File: config.mk
export PLATFORM = asap7
export DESIGN_NAME = fir_wb_master_param
export DESIGN_NICKNAME = d
export VERILOG_FILES = /design/src/rtl/fir_wb_master_param.sv
export SDC_FILE = /design/constraint.sdc
export NUM_CORES = 1
export LEC_CHECK = 0
export BUFFER_PORTS_ARGS = -buffer_cell BUFx4_ASAP7_75t_R
export CAP_MARGIN = 20
export CORE_ASPECT_RATIO = 2
export CORE_MARGIN = 1
export CORE_UTILIZATION = 52
export CORNER = WC
export DETAILED_ROUTE_END_ITERATION = 7
export GPL_TIMING_DRIVEN = 0
export PLACE_DENSITY = 0.78
export SYNTH_ARGS = -nofsm -noshare
export SYNTH_HDL_FRONTEND = slang
export SYNTH_SLANG_ARGS = --single-unit
File: constraint.sdc
# times in ps, capacitances in fF
create_clock -name clk -period 390 [get_ports clk]
set_input_delay 39 -clock clk [delete_from_list [all_inputs] [get_ports clk]]
set_output_delay 39 -clock clk [all_outputs]
set_load 2 [all_outputs]
File: src/rtl/fir_wb_master_param.sv
// fir_wb_master_param
// -------------------
// Wishbone classic master that drives a FIR slave. It has one single-transfer
// sequence for each job:
//   - After reset it writes the N_TAPS entries of a local coefficient table
//     to slave addresses 0..N_TAPS-1.
//   - It accepts one sample through a ready/valid handshake and writes it to
//     address N_TAPS.
//   - It idles WAIT_CYCLES cycles, then reads the result from address N_TAPS+1.
//   - It presents the result as a one-cycle strobe.
// The table can be rewritten at any time (coef_we). A coef_reload pulse
// queues a full re-send of the table. The re-send starts only when the
// master is idle, so a sample transaction that is in flight completes first.
//
// Optional build macro: FIR_WB_ACK_TIMEOUT_EN
//   When it is defined, an ack watchdog aborts any strobe that is held
//   TIMEOUT_CYCLES cycles without ack, and sets the sticky err flag.
//   When it is undefined, the master waits for ack forever and err stays 0.
//
// Ports
//   clk, rst          clock, synchronous active-high reset
//   data_in/_valid    sample stream from top; data_in_ready = accept
//   data_out/_valid   result from slave, one-cycle strobe
//   coef_we/idx/data  local coefficient table write port
//   coef_reload       pulse: re-send whole table to slave
//   busy              high except while waiting for input
//   err, err_clr      sticky error flag and its clear
//   adr_o, dat_o, dat_i, we_o, stb_o, cyc_o, ack_i   Wishbone master side

module fir_wb_master_param #(
  parameter int N_TAPS         = 4,
  parameter int DATA_WIDTH     = 16,
  parameter int ADDR_WIDTH     = 4,
  parameter int WAIT_CYCLES    = 3,
  parameter int TIMEOUT_CYCLES = 64,
  localparam int IDX_W         = (N_TAPS > 1) ? $clog2(N_TAPS) : 1
) (
  input  logic                  clk,
  input  logic                  rst,
  input  logic [DATA_WIDTH-1:0] data_in,
  input  logic                  data_in_valid,
  output logic                  data_in_ready,
  output logic [DATA_WIDTH-1:0] data_out,
  output logic                  data_out_valid,
  input  logic                  coef_we,
  input  logic [IDX_W-1:0]      coef_idx,
  input  logic [DATA_WIDTH-1:0] coef_data,
  input  logic                  coef_reload,
  output logic                  busy,
  output logic                  err,
  input  logic                  err_clr,
  output logic [ADDR_WIDTH-1:0] adr_o,
  output logic [DATA_WIDTH-1:0] dat_o,
  input  logic [DATA_WIDTH-1:0] dat_i,
  output logic                  we_o,
  output logic                  stb_o,
  output logic                  cyc_o,
  input  logic                  ack_i
);

  localparam logic [2:0] ST_LOAD_COEFF  = 3'd0;
  localparam logic [2:0] ST_WAIT_INPUT  = 3'd1;
  localparam logic [2:0] ST_SEND_SAMPLE = 3'd2;
  localparam logic [2:0] ST_WAIT_RESULT = 3'd3;
  localparam logic [2:0] ST_READ_RESULT = 3'd4;

  localparam logic [IDX_W-1:0]      LAST_IDX_C   = IDX_W'(N_TAPS - 1);
  localparam logic [ADDR_WIDTH-1:0] SAMPLE_ADR_C = ADDR_WIDTH'(N_TAPS);
  localparam logic [ADDR_WIDTH-1:0] RESULT_ADR_C = ADDR_WIDTH'(N_TAPS + 1);
  localparam logic [7:0]            WAIT_LOAD_C  = 8'(WAIT_CYCLES);

  logic [2:0]            state_r;
  logic [IDX_W-1:0]      idx_r;
  logic [7:0]            wait_cnt_r;
  logic [DATA_WIDTH-1:0] coef_r [N_TAPS];
  logic                  reload_pending_r;
  logic [ADDR_WIDTH-1:0] adr_r;
  logic [DATA_WIDTH-1:0] dat_r;
  logic                  we_r;
  logic                  stb_r;
  logic                  cyc_r;
  logic [DATA_WIDTH-1:0] data_out_r;
  logic                  data_out_valid_r;
  logic                  data_in_ready_r;
  logic                  busy_r;
  logic                  err_r;

  logic                  timeout_s;
  logic                  xfer_done_s;
  logic                  load_done_s;

`ifdef FIR_WB_ACK_TIMEOUT_EN
  localparam int WD_W = $clog2(TIMEOUT_CYCLES + 1);
  localparam logic [WD_W-1:0] WD_LIMIT_C = WD_W'(TIMEOUT_CYCLES - 1);

  logic [WD_W-1:0] wd_cnt_r;

  // Watchdog fires in the cycle that completes TIMEOUT_CYCLES strobe cycles without ack
  always_comb begin
    timeout_s = 1'b0;
    if (stb_r && !ack_i && (wd_cnt_r == WD_LIMIT_C)) begin
      timeout_s = 1'b1;
    end else begin
      timeout_s = 1'b0;
    end
  end

  // Watchdog counter: held at zero while the strobe is low, so every strobe rise starts from 0
  always_ff @(posedge clk) begin
    if (rst) begin
      wd_cnt_r <= '0;
    end else if (!stb_r) begin
      wd_cnt_r <= '0;
    end else if (!ack_i) begin
      wd_cnt_r <= wd_cnt_r + WD_W'(1);
    end else begin
      wd_cnt_r <= wd_cnt_r;
    end
  end
`else
  // Without the watchdog no transfer is ever aborted
  always_comb begin
    timeout_s = 1'b0;
  end
`endif

  // Transfer completion (ack or abort) and end-of-table detection
  always_comb begin
    xfer_done_s = stb_r && (ack_i || timeout_s);
    load_done_s = 1'b0;
    if ((state_r == ST_LOAD_COEFF) && xfer_done_s && (idx_r == LAST_IDX_C)) begin
      load_done_s = 1'b1;
    end else begin
      load_done_s = 1'b0;
    end
  end

  // Local coefficient table: reset pattern i+1, written by coef_we in any state
  always_ff @(posedge clk) begin
    if (rst) begin
      for (int i = 0; i < N_TAPS; i++) begin
        coef_r[i] <= DATA_WIDTH'(i + 1);
      end
    end else if (coef_we && (int'(coef_idx) < N_TAPS)) begin
      coef_r[coef_idx] <= coef_data;
    end else begin
      coef_r <= coef_r;
    end
  end

  // Reload request: a new pulse wins over the clear at the end of a load, so none is lost
  always_ff @(posedge clk) begin
    if (rst) begin
      reload_pending_r <= 1'b0;
    end else if (coef_reload) begin
      reload_pending_r <= 1'b1;
    end else if (load_done_s) begin
      reload_pending_r <= 1'b0;
    end else begin
      reload_pending_r <= reload_pending_r;
    end
  end

  // Sticky error flag: a new timeout wins over err_clr
  always_ff @(posedge clk) begin
    if (rst) begin
      err_r <= 1'b0;
    end else if (timeout_s) begin
      err_r <= 1'b1;
    end else if (err_clr) begin
      err_r <= 1'b0;
    end else begin
      err_r <= err_r;
    end
  end

  // Main sequencer: drives all bus signals and the stream handshake from registers
  always_ff @(posedge clk) begin
    if (rst) begin
      state_r          <= ST_LOAD_COEFF;
      idx_r            <= '0;
      wait_cnt_r       <= 8'd0;
      adr_r            <= '0;
      dat_r            <= '0;
      we_r             <= 1'b0;
      stb_r            <= 1'b0;
      cyc_r            <= 1'b0;
      data_out_r       <= '0;
      data_out_valid_r <= 1'b0;
      data_in_ready_r  <= 1'b0;
      busy_r           <= 1'b1;
    end else begin
      data_out_valid_r <= 1'b0;
      case (state_r)
        ST_LOAD_COEFF: begin
          data_in_ready_r <= 1'b0;
          if (xfer_done_s) begin
            // An aborted index is simply skipped
            stb_r <= 1'b0;
            cyc_r <= 1'b0;
            we_r  <= 1'b0;
            if (idx_r == LAST_IDX_C) begin
              state_r <= ST_WAIT_INPUT;
              busy_r  <= 1'b0;
            end else begin
              idx_r <= idx_r + IDX_W'(1);
            end
          end else if (!stb_r) begin
            // Strobe low here means the idle cycle after a transfer has elapsed
            adr_r <= ADDR_WIDTH'(idx_r);
            dat_r <= coef_r[idx_r];
            we_r  <= 1'b1;
            stb_r <= 1'b1;
            cyc_r <= 1'b1;
          end else begin
            stb_r <= stb_r;
          end
        end
        ST_WAIT_INPUT: begin
          if (reload_pending_r) begin
            state_r         <= ST_LOAD_COEFF;
            idx_r           <= '0;
            data_in_ready_r <= 1'b0;
            busy_r          <= 1'b1;
          end else if (data_in_valid && data_in_ready_r) begin
            adr_r           <= SAMPLE_ADR_C;
            dat_r           <= data_in;
            we_r            <= 1'b1;
            stb_r           <= 1'b1;
            cyc_r           <= 1'b1;
            data_in_ready_r <= 1'b0;
            state_r         <= ST_SEND_SAMPLE;
            busy_r          <= 1'b1;
          end else begin
            data_in_ready_r <= 1'b1;
          end
        end
        ST_SEND_SAMPLE: begin
          if (xfer_done_s) begin
            stb_r <= 1'b0;
            cyc_r <= 1'b0;
            we_r  <= 1'b0;
            if (timeout_s) begin
              state_r <= ST_WAIT_INPUT;
              busy_r  <= 1'b0;
            end else begin
              wait_cnt_r <= WAIT_LOAD_C;
              state_r    <= ST_WAIT_RESULT;
            end
          end else begin
            stb_r <= stb_r;
          end
        end
        ST_WAIT_RESULT: begin
          // Strobe rises on the edge that sees zero: WAIT_CYCLES+1 edges after the ack edge
          if (wait_cnt_r == 8'd0) begin
            adr_r   <= RESULT_ADR_C;
            we_r    <= 1'b0;
            stb_r   <= 1'b1;
            cyc_r   <= 1'b1;
            state_r <= ST_READ_RESULT;
          end else begin
            wait_cnt_r <= wait_cnt_r - 8'd1;
          end
        end
        ST_READ_RESULT: begin
          if (xfer_done_s) begin
            stb_r            <= 1'b0;
            cyc_r            <= 1'b0;
            we_r             <= 1'b0;
            data_out_r       <= timeout_s ? '0 : dat_i;
            data_out_valid_r <= 1'b1;
            state_r          <= ST_WAIT_INPUT;
            busy_r           <= 1'b0;
          end else begin
            stb_r <= stb_r;
          end
        end
        default: begin
          state_r         <= ST_LOAD_COEFF;
          idx_r           <= '0;
          stb_r           <= 1'b0;
          cyc_r           <= 1'b0;
          we_r            <= 1'b0;
          data_in_ready_r <= 1'b0;
          busy_r          <= 1'b1;
        end
      endcase
    end
  end

  assign adr_o          = adr_r;
  assign dat_o          = dat_r;
  assign we_o           = we_r;
  assign stb_o          = stb_r;
  assign cyc_o          = cyc_r;
  assign data_out       = data_out_r;
  assign data_out_valid = data_out_valid_r;
  assign data_in_ready  = data_in_ready_r;
  assign busy           = busy_r;
  assign err            = err_r;

endmodule

==> flow_results.xml, run 1 <==
<?xml version="1.0" encoding="UTF-8"?>
<metrics>
  <group name="sta">
    <metric name="finalWorstSetupSlack" unit="ps">-25.9</metric>
    <metric name="grt_setup_unrepaired" unit="">yes</metric>
    <metric name="drv_slew" unit="">0</metric>
    <metric name="max-slew-margin-rel" unit="%">56.7</metric>
    <metric name="timing.final.crit_period" unit="ps">416</metric>
    <metric name="worst_pin_slew" unit="ps">139</metric>
    <metric name="skew" unit="ps">7.70</metric>
    <metric name="finalHoldViolCount" unit="">0</metric>
    <metric name="timing.final.setup_violations" unit="">26</metric>
    <metric name="fmax" unit="GHz">2.40</metric>
    <metric name="final.period_utilization" unit="%">107</metric>
  </group>
  <group name="finish">
    <metric name="antenna_cells" unit="">0</metric>
    <metric name="layout.cell_area.non_filler" unit="um2">117</metric>
    <metric name="layout-drive-gt1-share" unit="%">53.7</metric>
    <metric name="area_delta_synth_final" unit="%">30.3</metric>
    <metric name="fin_util" unit="%">68.8</metric>
    <metric name="fin_nets" unit="">961</metric>
    <metric name="n_fill_cell" unit="">863</metric>
  </group>
  <group name="synth">
    <metric name="synthMostInstantiatedCell" unit="">OA211x2_ASAP7_75t_R</metric>
    <metric name="syn-cell-area" unit="um2">89.5</metric>
    <metric name="dominantRegCellSynth" unit="">DFFHQNx1_ASAP7_75t_R</metric>
    <metric name="synth.ff_latch_count" unit="">119</metric>
    <metric name="ys_top_cells_by_count" unit="">OA211x2_ASAP7_75t_R (127), NAND2x1_ASAP7_75t_R (123), DFFHQNx1_ASAP7_75t_R (119)</metric>
    <metric name="avgSynthCellArea" unit="um2">0.121</metric>
    <metric name="synth_warn" unit="">1</metric>
    <metric name="post_synth_main_area_contributors" unit="">DFFHQNx1_ASAP7_75t_R (39%), OA211x2_ASAP7_75t_R (17%), NAND2x1_ASAP7_75t_R (12%)</metric>
    <metric name="synth_largest_type_area_fraction" unit="%">38.8</metric>
    <metric name="post_synth_inst_count" unit="">739</metric>
    <metric name="netlist.top_cell.by_area" unit="">DFFHQNx1_ASAP7_75t_R</metric>
    <metric name="synth_cell_type_count" unit="">30</metric>
    <metric name="synth-seq-area-share" unit="%">38.8</metric>
    <metric name="async_reset_ff_share" unit="%">0</metric>
  </group>
  <group name="clock_tree">
    <metric name="cts_num_sinks" unit="">119</metric>
    <metric name="tritoncts_clock_tree" unit="">done</metric>
    <metric name="ctsLongestPathBuffers" unit="">2</metric>
    <metric name="worstSkewPairLatency" unit="ps">125</metric>
    <metric name="htreeDepth" unit="">4</metric>
    <metric name="cts_buffers" unit="">17</metric>
    <metric name="cts.reportedPaths.clkPinSlew" unit="ps">22</metric>
    <metric name="cts-root-buf" unit="">BUFx4_ASAP7_75t_R</metric>
  </group>
  <group name="place">
    <metric name="placement.io_buffers" unit="">96</metric>
    <metric name="dpl_cell_area" unit="um2">103</metric>
    <metric name="place_congestion" unit="">0.620</metric>
    <metric name="place_hpwl" unit="mm">1.62</metric>
  </group>
  <group name="die">
    <metric name="die_x" unit="um">11.3</metric>
    <metric name="fp.dieH" unit="um">20.6</metric>
    <metric name="initial_core_util" unit="%">52.8</metric>
    <metric name="core_area" unit="um2">170</metric>
    <metric name="rows" unit="">68</metric>
    <metric name="ios" unit="">100</metric>
    <metric name="fp.dieArea" unit="um2">232</metric>
  </group>
  <group name="power_and_ir_drop">
    <metric name="vdd_drop_max" unit="V">0.00454</metric>
    <metric name="areal_power_density_over_the_cells" unit="mW/mm2">11700</metric>
    <metric name="p_leak" unit="nW">1790</metric>
  </group>
  <group name="worst_setup_path">
    <metric name="critPathArrivalTime" unit="ps">531</metric>
    <metric name="worstSetupEndpointType" unit="">flip-flop</metric>
    <metric name="critical_path_class" unit="">flip-flop to flip-flop</metric>
    <metric name="crit_path_start_kind" unit="">flip-flop</metric>
    <metric name="cp_max_fo" unit="">8</metric>
    <metric name="data_required_time_at_the_worst_endpoint" unit="ps">505</metric>
  </group>
  <group name="drt">
    <metric name="vias_per_inst" unit="">6.62</metric>
    <metric name="post_route_ant_nets" unit="">0</metric>
    <metric name="number_of_iterations_in_the_first_detailed_routing_pass" unit="">4</metric>
    <metric name="vias" unit="">6970</metric>
    <metric name="drt_drc_violations_left" unit="">0</metric>
    <metric name="route.final.wire_length" unit="mm">2.21</metric>
    <metric name="detailedRoute.firstIterationViolations" unit="">190</metric>
    <metric name="route.detailed.wl_per_inst" unit="um">2.09</metric>
  </group>
  <group name="global_route">
    <metric name="grt_remaining_overflow" unit="">0</metric>
    <metric name="pin_count_of_the_biggest_net_entering_global_routing" unit="">17</metric>
    <metric name="global_route_wire_length_before_repair" unit="mm">3.38</metric>
    <metric name="groute.usage.overall" unit="%">11.7</metric>
    <metric name="first_global_vias" unit="">6797</metric>
  </group>
  <group name="status">
    <metric name="run_status" unit="">finished, violations left</metric>
    <metric name="violations" unit="">negative setup slack</metric>
  </group>
  <group name="worst_hold_path">
    <metric name="hold_path.class" unit="">input port to flip-flop</metric>
  </group>
  <group name="flow_run">
    <metric name="maxCapViolCount" unit="">0</metric>
  </group>
</metrics>
path summary, 6_finish.rpt:
kind | startpoint | end | slack (ps) | cells past startpoint
setup / recovery | state_r[0]$_SDFFE_PP0P_ | dat_o[11]$_SDFFE_PP0P_ | -26 | 7
hold / removal | dat_i[14] | data_out[14]$_SDFFE_PP0P_ | 5 | 3
setup reg to reg | state_r[0]$_SDFFE_PP0P_ | dat_o[11]$_SDFFE_PP0P_ | -26 | 7
hold reg to reg | cyc_o$_SDFFE_PP0P_ | cyc_o$_SDFFE_PP0P_ | 80 | 1
what timing repair did:
action / CTS / global route
setup buffers: 21 / 8
resized for setup: 21 / 39
setup endpoints to repair: 41 / 46
pin swaps: 5 / 23
hold endpoints to repair: 8 / 16
hold buffers: 5 / 25
cloned: 1 / 2
registers in the layout, indices dropped and copies added, names as in the netlist:
register	cells
data_out	16
adr_o	3
wait_cnt_r	8
cyc_o	1
coef_r	64
reload_pending_r	1
idx_r	2
busy	1
we_o	1
stb_o	1
data_out_valid	1
state_r	3
dat_o	16
data_in_ready	1
power by group:
| group | leakage (nW) | switching, mW | total (mW) | internal (mW) |
|---|---|---|---|---|
| logic | 1320 | 0.262 | 0.571 | 0.308 |
| clock network | 146 | 0.123 | 0.412 | 0.289 |
| registers | 317 | 0.0256 | 0.379 | 0.353 |
| total | 1790 | 0.411 | 1.36 | 0.950 |
metrics by stage:
| step | setup WS (ps) | TNS (ps) | hold WS [ps] | total power, mW | std cells |
|---|---|---|---|---|---|
| finish | -25.9 | -401 | 4.59 | 1.36 | 1053 |
| CTS | -28.6 | -429 | 1.68 | 1.33 | 1030 |
| global route | -31.0 | -529 | 1.03 | 1.39 | 1053 |
| detailed placement | -59.9 | -1249 | 80.9 | 0.870 | 972 |
| global placement | -56.0 | -1122 | 78.5 | 0.865 | 972 |
| floorplan | -8.36 | -60.0 | 73.4 | 0.760 | 740 |
cells in the final DEF (no fill, tap or decap), types with 6 or more instances in the layout:
cell type,netlist,layout
BUFx10_ASAP7_75t_R,0,20
BUFx4f_ASAP7_75t_R,1,6
BUFx6f_ASAP7_75t_R,3,18
BUFx2_ASAP7_75t_R,117,140
BUFx3_ASAP7_75t_R,8,16
NAND2x1_ASAP7_75t_R,123,114
AOI211x1_ASAP7_75t_R,6,6
AOI21x1_ASAP7_75t_R,7,7
OR3x1_ASAP7_75t_R,30,29
NOR2x1_ASAP7_75t_R,22,22
BUFx4_ASAP7_75t_R,0,97
AO21x1_ASAP7_75t_R,16,16
NAND2x2_ASAP7_75t_R,0,9
AND3x1_ASAP7_75t_R,12,8
OA21x2_ASAP7_75t_R,25,25
INVx1_ASAP7_75t_R,84,83
DFFHQNx1_ASAP7_75t_R,119,119
OR2x2_ASAP7_75t_R,7,7
OA211x2_ASAP7_75t_R,127,127
cells by family (layout without fill, tap and decap cells):
kind of cell	Yosys count	count (layout)	synth area share, %
xor+xnor	1	1	0.179
compound gates	190	190	24.7
other cells	1	2	0.0489
simple gates	211	211	21.0
buf+inv	217	394	15.3
flops	119	119	38.8
per-layer routing:
| layer | vias to the layer above | wire length, um | GRT usage [%] | part of all wire, % |
|---|---|---|---|---|
| M7 | - | 0 | 0 | 0 |
| M6 | 0 | 0 | 0 | 0 |
| M5 | 0 | 107 | 4.90 | 4.9 |
| M4 | 98 | 156 | 2.94 | 7.1 |
| M3 | 389 | 1280 | 27.6 | 58 |
| M2 | 3746 | 664 | 20.2 | 30 |
| M1 | 2737 | - | - | - |
layout make-up:
cell class / instances / area [um2] / area share [%]
multi-input combinational: 402 / 42.2 / 36.2
sequential: 119 / 34.7 / 29.8
timing repair buffer: 158 / 15.3 / 13.1
buffer: 116 / 9.39 / 8.05
clock buffer: 29 / 6.72 / 5.76
inverter: 88 / 4.02 / 3.45
tap: 136 / 3.97 / 3.40
clock inverter: 3 / 0.248 / 0.213
tie: 2 / 0.0875 / 0.0750
critical path: stages (launching register included):
cell and delay (ps):
DFFHQNx1_ASAP7_75t_R 88, BUFx6f_ASAP7_75t_R 38, NAND2x2_ASAP7_75t_R 19, OR3x1_ASAP7_75t_R 47, OA211x2_ASAP7_75t_R 77, BUFx6f_ASAP7_75t_R 44, OA211x2_ASAP7_75t_R 54, OA21x2_ASAP7_75t_R 37
Note: power is estimated with default switching activity, not from simulation.
==> run 2, diff against run 1 <==
--- a/config.mk
+++ b/config.mk
@@ -13,7 +13,7 @@
 export CORNER = WC
 export DETAILED_ROUTE_END_ITERATION = 7
 export GPL_TIMING_DRIVEN = 0
-export PLACE_DENSITY = 0.78
+export PLACE_DENSITY = 0.84
 export SYNTH_ARGS = -nofsm -noshare
 export SYNTH_HDL_FRONTEND = slang
 export SYNTH_SLANG_ARGS = --single-unit
==> run 2 against run 1 <==
  * The flow still finishes with violations (negative setup slack)
  * Clock skew about the same
  * Sequential power about the same
  * Sequential share of layout area up 0.58 points
  * Flip-flop and latch count unchanged
  * Clock power down 19%
  * Non-clock buffer count up 1
  * Wire length down 1.7%
  * Cell count unchanged
  * Via count down 0.32%
  * Critical path type unchanged
  * Largest cell class unchanged
==> flow_results.xml, run 2 (synthesis gave the netlist of run 1 again) <==
<?xml version="1.0" encoding="UTF-8"?>
<metrics>
  <group name="worst_setup_path">
    <metric name="worst_r2r_startpoint" unit="">state_r[2]$_SDFFE_PP0P_</metric>
    <metric name="worst_setup_path_startpoint" unit="">state_r[2]$_SDFFE_PP0P_</metric>
    <metric name="critical_path_class" unit="">flip-flop to flip-flop</metric>
    <metric name="r2r-end" unit="">we_o$_SDFFE_PP0P_</metric>
    <metric name="crit_slowest_cell" unit="">DFFHQNx1_ASAP7_75t_R</metric>
    <metric name="ff2ff_path_depth" unit="">7</metric>
    <metric name="data_required_time_at_the_worst_endpoint" unit="ps">485</metric>
    <metric name="crit_path_start_kind" unit="">flip-flop</metric>
    <metric name="regToRegSetupSlack" unit="ps">-17</metric>
    <metric name="cp_max_fo" unit="">6</metric>
    <metric name="slowest_delay" unit="ps">81</metric>
    <metric name="crit_path_cell_trace" unit="">BUFx6f -&gt; BUFx4f -&gt; XOR2x2 -&gt; OA211x2 -&gt; AO221x1 -&gt; AO21x1 -&gt; AOI221x1</metric>
    <metric name="worstSetupEndpointType" unit="">flip-flop</metric>
    <metric name="critPathArrivalTime" unit="ps">503</metric>
  </group>
  <group name="global_route">
    <metric name="first_global_vias" unit="">6490</metric>
    <metric name="grt_remaining_overflow" unit="">0</metric>
    <metric name="pin_count_of_the_biggest_net_entering_global_routing" unit="">17</metric>
    <metric name="groute.usage.overall" unit="%">11.4</metric>
    <metric name="global_route_wire_length_before_repair" unit="mm">3.27</metric>
  </group>
  <group name="sta">
    <metric name="final.period_utilization" unit="%">104</metric>
    <metric name="grt_setup_unrepaired" unit="">yes</metric>
    <metric name="worst_pin_slew" unit="ps">158</metric>
    <metric name="skew" unit="ps">7.68</metric>
    <metric name="finalHoldViolCount" unit="">0</metric>
    <metric name="finalWorstSetupSlack" unit="ps">-17.3</metric>
    <metric name="timing.final.crit_period" unit="ps">407</metric>
    <metric name="hold_ws" unit="ps">7.49</metric>
    <metric name="fin_tns_setup" unit="ps">-427</metric>
    <metric name="fmax" unit="GHz">2.46</metric>
    <metric name="timing.final.setup_violations" unit="">35</metric>
    <metric name="drv_slew" unit="">0</metric>
    <metric name="max-slew-margin-rel" unit="%">50.6</metric>
  </group>
  <group name="die">
    <metric name="ios" unit="">100</metric>
    <metric name="initial_core_util" unit="%">52.8</metric>
    <metric name="fp.dieH" unit="um">20.6</metric>
    <metric name="die_x" unit="um">11.3</metric>
    <metric name="core_area" unit="um2">170</metric>
    <metric name="fp.dieArea" unit="um2">232</metric>
    <metric name="rows" unit="">68</metric>
  </group>
  <group name="drt">
    <metric name="drt_drc_violations_left" unit="">0</metric>
    <metric name="vias_per_inst" unit="">6.60</metric>
    <metric name="detailedRoute.firstIterationViolations" unit="">148</metric>
    <metric name="route.final.wire_length" unit="mm">2.17</metric>
    <metric name="post_route_ant_nets" unit="">0</metric>
    <metric name="number_of_iterations_in_the_first_detailed_routing_pass" unit="">4</metric>
    <metric name="vias" unit="">6948</metric>
    <metric name="route.detailed.wl_per_inst" unit="um">2.06</metric>
  </group>
  <group name="clock_tree">
    <metric name="cts.reportedPaths.clkPinSlew" unit="ps">22</metric>
    <metric name="cts_num_sinks" unit="">119</metric>
    <metric name="cts_buffers" unit="">17</metric>
    <metric name="tritoncts_clock_tree" unit="">done</metric>
    <metric name="htreeDepth" unit="">4</metric>
    <metric name="worstSkewPairLatency" unit="ps">125</metric>
    <metric name="ctsLongestPathBuffers" unit="">2</metric>
    <metric name="cts-root-buf" unit="">BUFx4_ASAP7_75t_R</metric>
  </group>
  <group name="power_and_ir_drop">
    <metric name="areal_power_density_over_the_cells" unit="mW/mm2">11200</metric>
    <metric name="p_leak" unit="nW">1740</metric>
    <metric name="vdd_drop_max" unit="V">0.00462</metric>
  </group>
  <group name="flow_run">
    <metric name="maxCapViolCount" unit="">0</metric>
  </group>
  <group name="place">
    <metric name="place_hpwl" unit="mm">1.62</metric>
    <metric name="dpl_cell_area" unit="um2">103</metric>
    <metric name="pre_cts_slack" unit="ps">-59.4</metric>
    <metric name="placement.io_buffers" unit="">96</metric>
    <metric name="place_congestion" unit="">0.586</metric>
  </group>
  <group name="worst_hold_path">
    <metric name="worst_hold_startpoint" unit="">coef_data[15]</metric>
    <metric name="hold_path.class" unit="">input port to flip-flop</metric>
    <metric name="min_to" unit="">coef_r[31]$_SDFFE_PP0P_</metric>
    <metric name="timing.hold.worst_path_depth" unit="">3</metric>
  </group>
  <group name="finish">
    <metric name="largest_register_ff_count" unit="">64</metric>
    <metric name="mostFrequentLayoutCell" unit="">BUFx2_ASAP7_75t_R</metric>
    <metric name="layout-drive-gt1-share" unit="%">52.7</metric>
    <metric name="registers.top_by_ff_count" unit="">coef_r</metric>
    <metric name="layout_common_cells" unit="">BUFx2_ASAP7_75t_R (152), OA211x2_ASAP7_75t_R (127), NAND2x1_ASAP7_75t_R (121), DFFHQNx1_ASAP7_75t_R (119), BUFx4_ASAP7_75t_R (97)</metric>
    <metric name="layout.cell_area.non_filler" unit="um2">114</metric>
    <metric name="fin_nets" unit="">962</metric>
    <metric name="n_fill_cell" unit="">861</metric>
    <metric name="antenna_cells" unit="">0</metric>
    <metric name="area_delta_synth_final" unit="%">27.8</metric>
  </group>
  <group name="status">
    <metric name="violations" unit="">negative setup slack</metric>
    <metric name="run_status" unit="">finished, violations left</metric>
  </group>
</metrics>
## run 2: cell types whose count changed in the layout (fill, tap and decap cells not counted), sizes merged
cell,delta
BUF,-1
INV,+1
## run 2: layout make-up
| type | instances | area [um2] | share of cell area (%) |
|---|---|---|---|
| clock buffer | 27 | 5.16 | 4.51 |
| multi-input combinational | 402 | 41.7 | 36.5 |
| buffer | 128 | 10.3 | 9.04 |
| timing repair buffer | 147 | 14.1 | 12.3 |
| clock inverter | 4 | 0.292 | 0.255 |
| inverter | 88 | 4.07 | 3.56 |
| sequential | 119 | 34.7 | 30.3 |
| tie | 2 | 0.0875 | 0.0765 |
| tap | 136 | 3.97 | 3.47 |
## run 2: per-layer routing
layer  routed length, um  share of wire (%)  up-vias  GRT usage, %
M5                   104                4.8        0          4.92
M2                   650                 30     3699          19.9
M7                     0                  0        -             0
M3                  1250                 57      426          27.1
M1                     -                  -     2738             -
M6                     0                  0        0             0
M4                   167                7.7       85          2.53
## run 2: worst max-delay path: cells and delay by family, from the launching register on
kind	cells	cell delay (ps)
xor gates and xnor gates	1	41
DFF	1	81
buffers and inverters	2	71
AOI/OAI and AO/OA	4	183
## run 2: where the power goes
group	leakage (nW)	internal, mW	switching (mW)
logic	1310	0.307	0.257
clock network	110	0.216	0.117
registers	317	0.353	0.0252
total	1740	0.876	0.400
## run 2: through the flow
| stage | power (mW) | cells | utilization [%] |
|---|---|---|---|
| after detailed placement | 0.868 | 972 | 61.0 |
| after floorplan | 0.760 | 740 | - |
| after global placement | 0.865 | 972 | 61.0 |
| after CTS | 1.24 | 1026 | 66.0 |
| after global routing | 1.31 | 1053 | 67.5 |
| final | 1.28 | 1053 | 67.5 |
## run 2: how the worst max path moves through the flow
stage          slack [ps]  cells after the start                   endpoint
3_5_place_dp          -59                      7     dat_o[14]$_SDFFE_PP0P_
4_1_cts               -16                      8     dat_o[13]$_SDFFE_PP0P_
6_report              -17                      7          we_o$_SDFFE_PP0P_
3_3_place_gp          -59                      7     dat_o[14]$_SDFFE_PP0P_
5_1_grt               -23                      9  data_out[14]$_SDFFE_PP0P_
2_1_floorplan          -8                      8     dat_o[11]$_SDFFE_PP0P_
## run 2: what timing repair did
item	CTS	global route
pin swaps	5	12
setup endpoints to repair	42	39
hold endpoints to repair	7	16
setup buffers	18	12
gates resized for setup	33	11
hold buffers	5	16
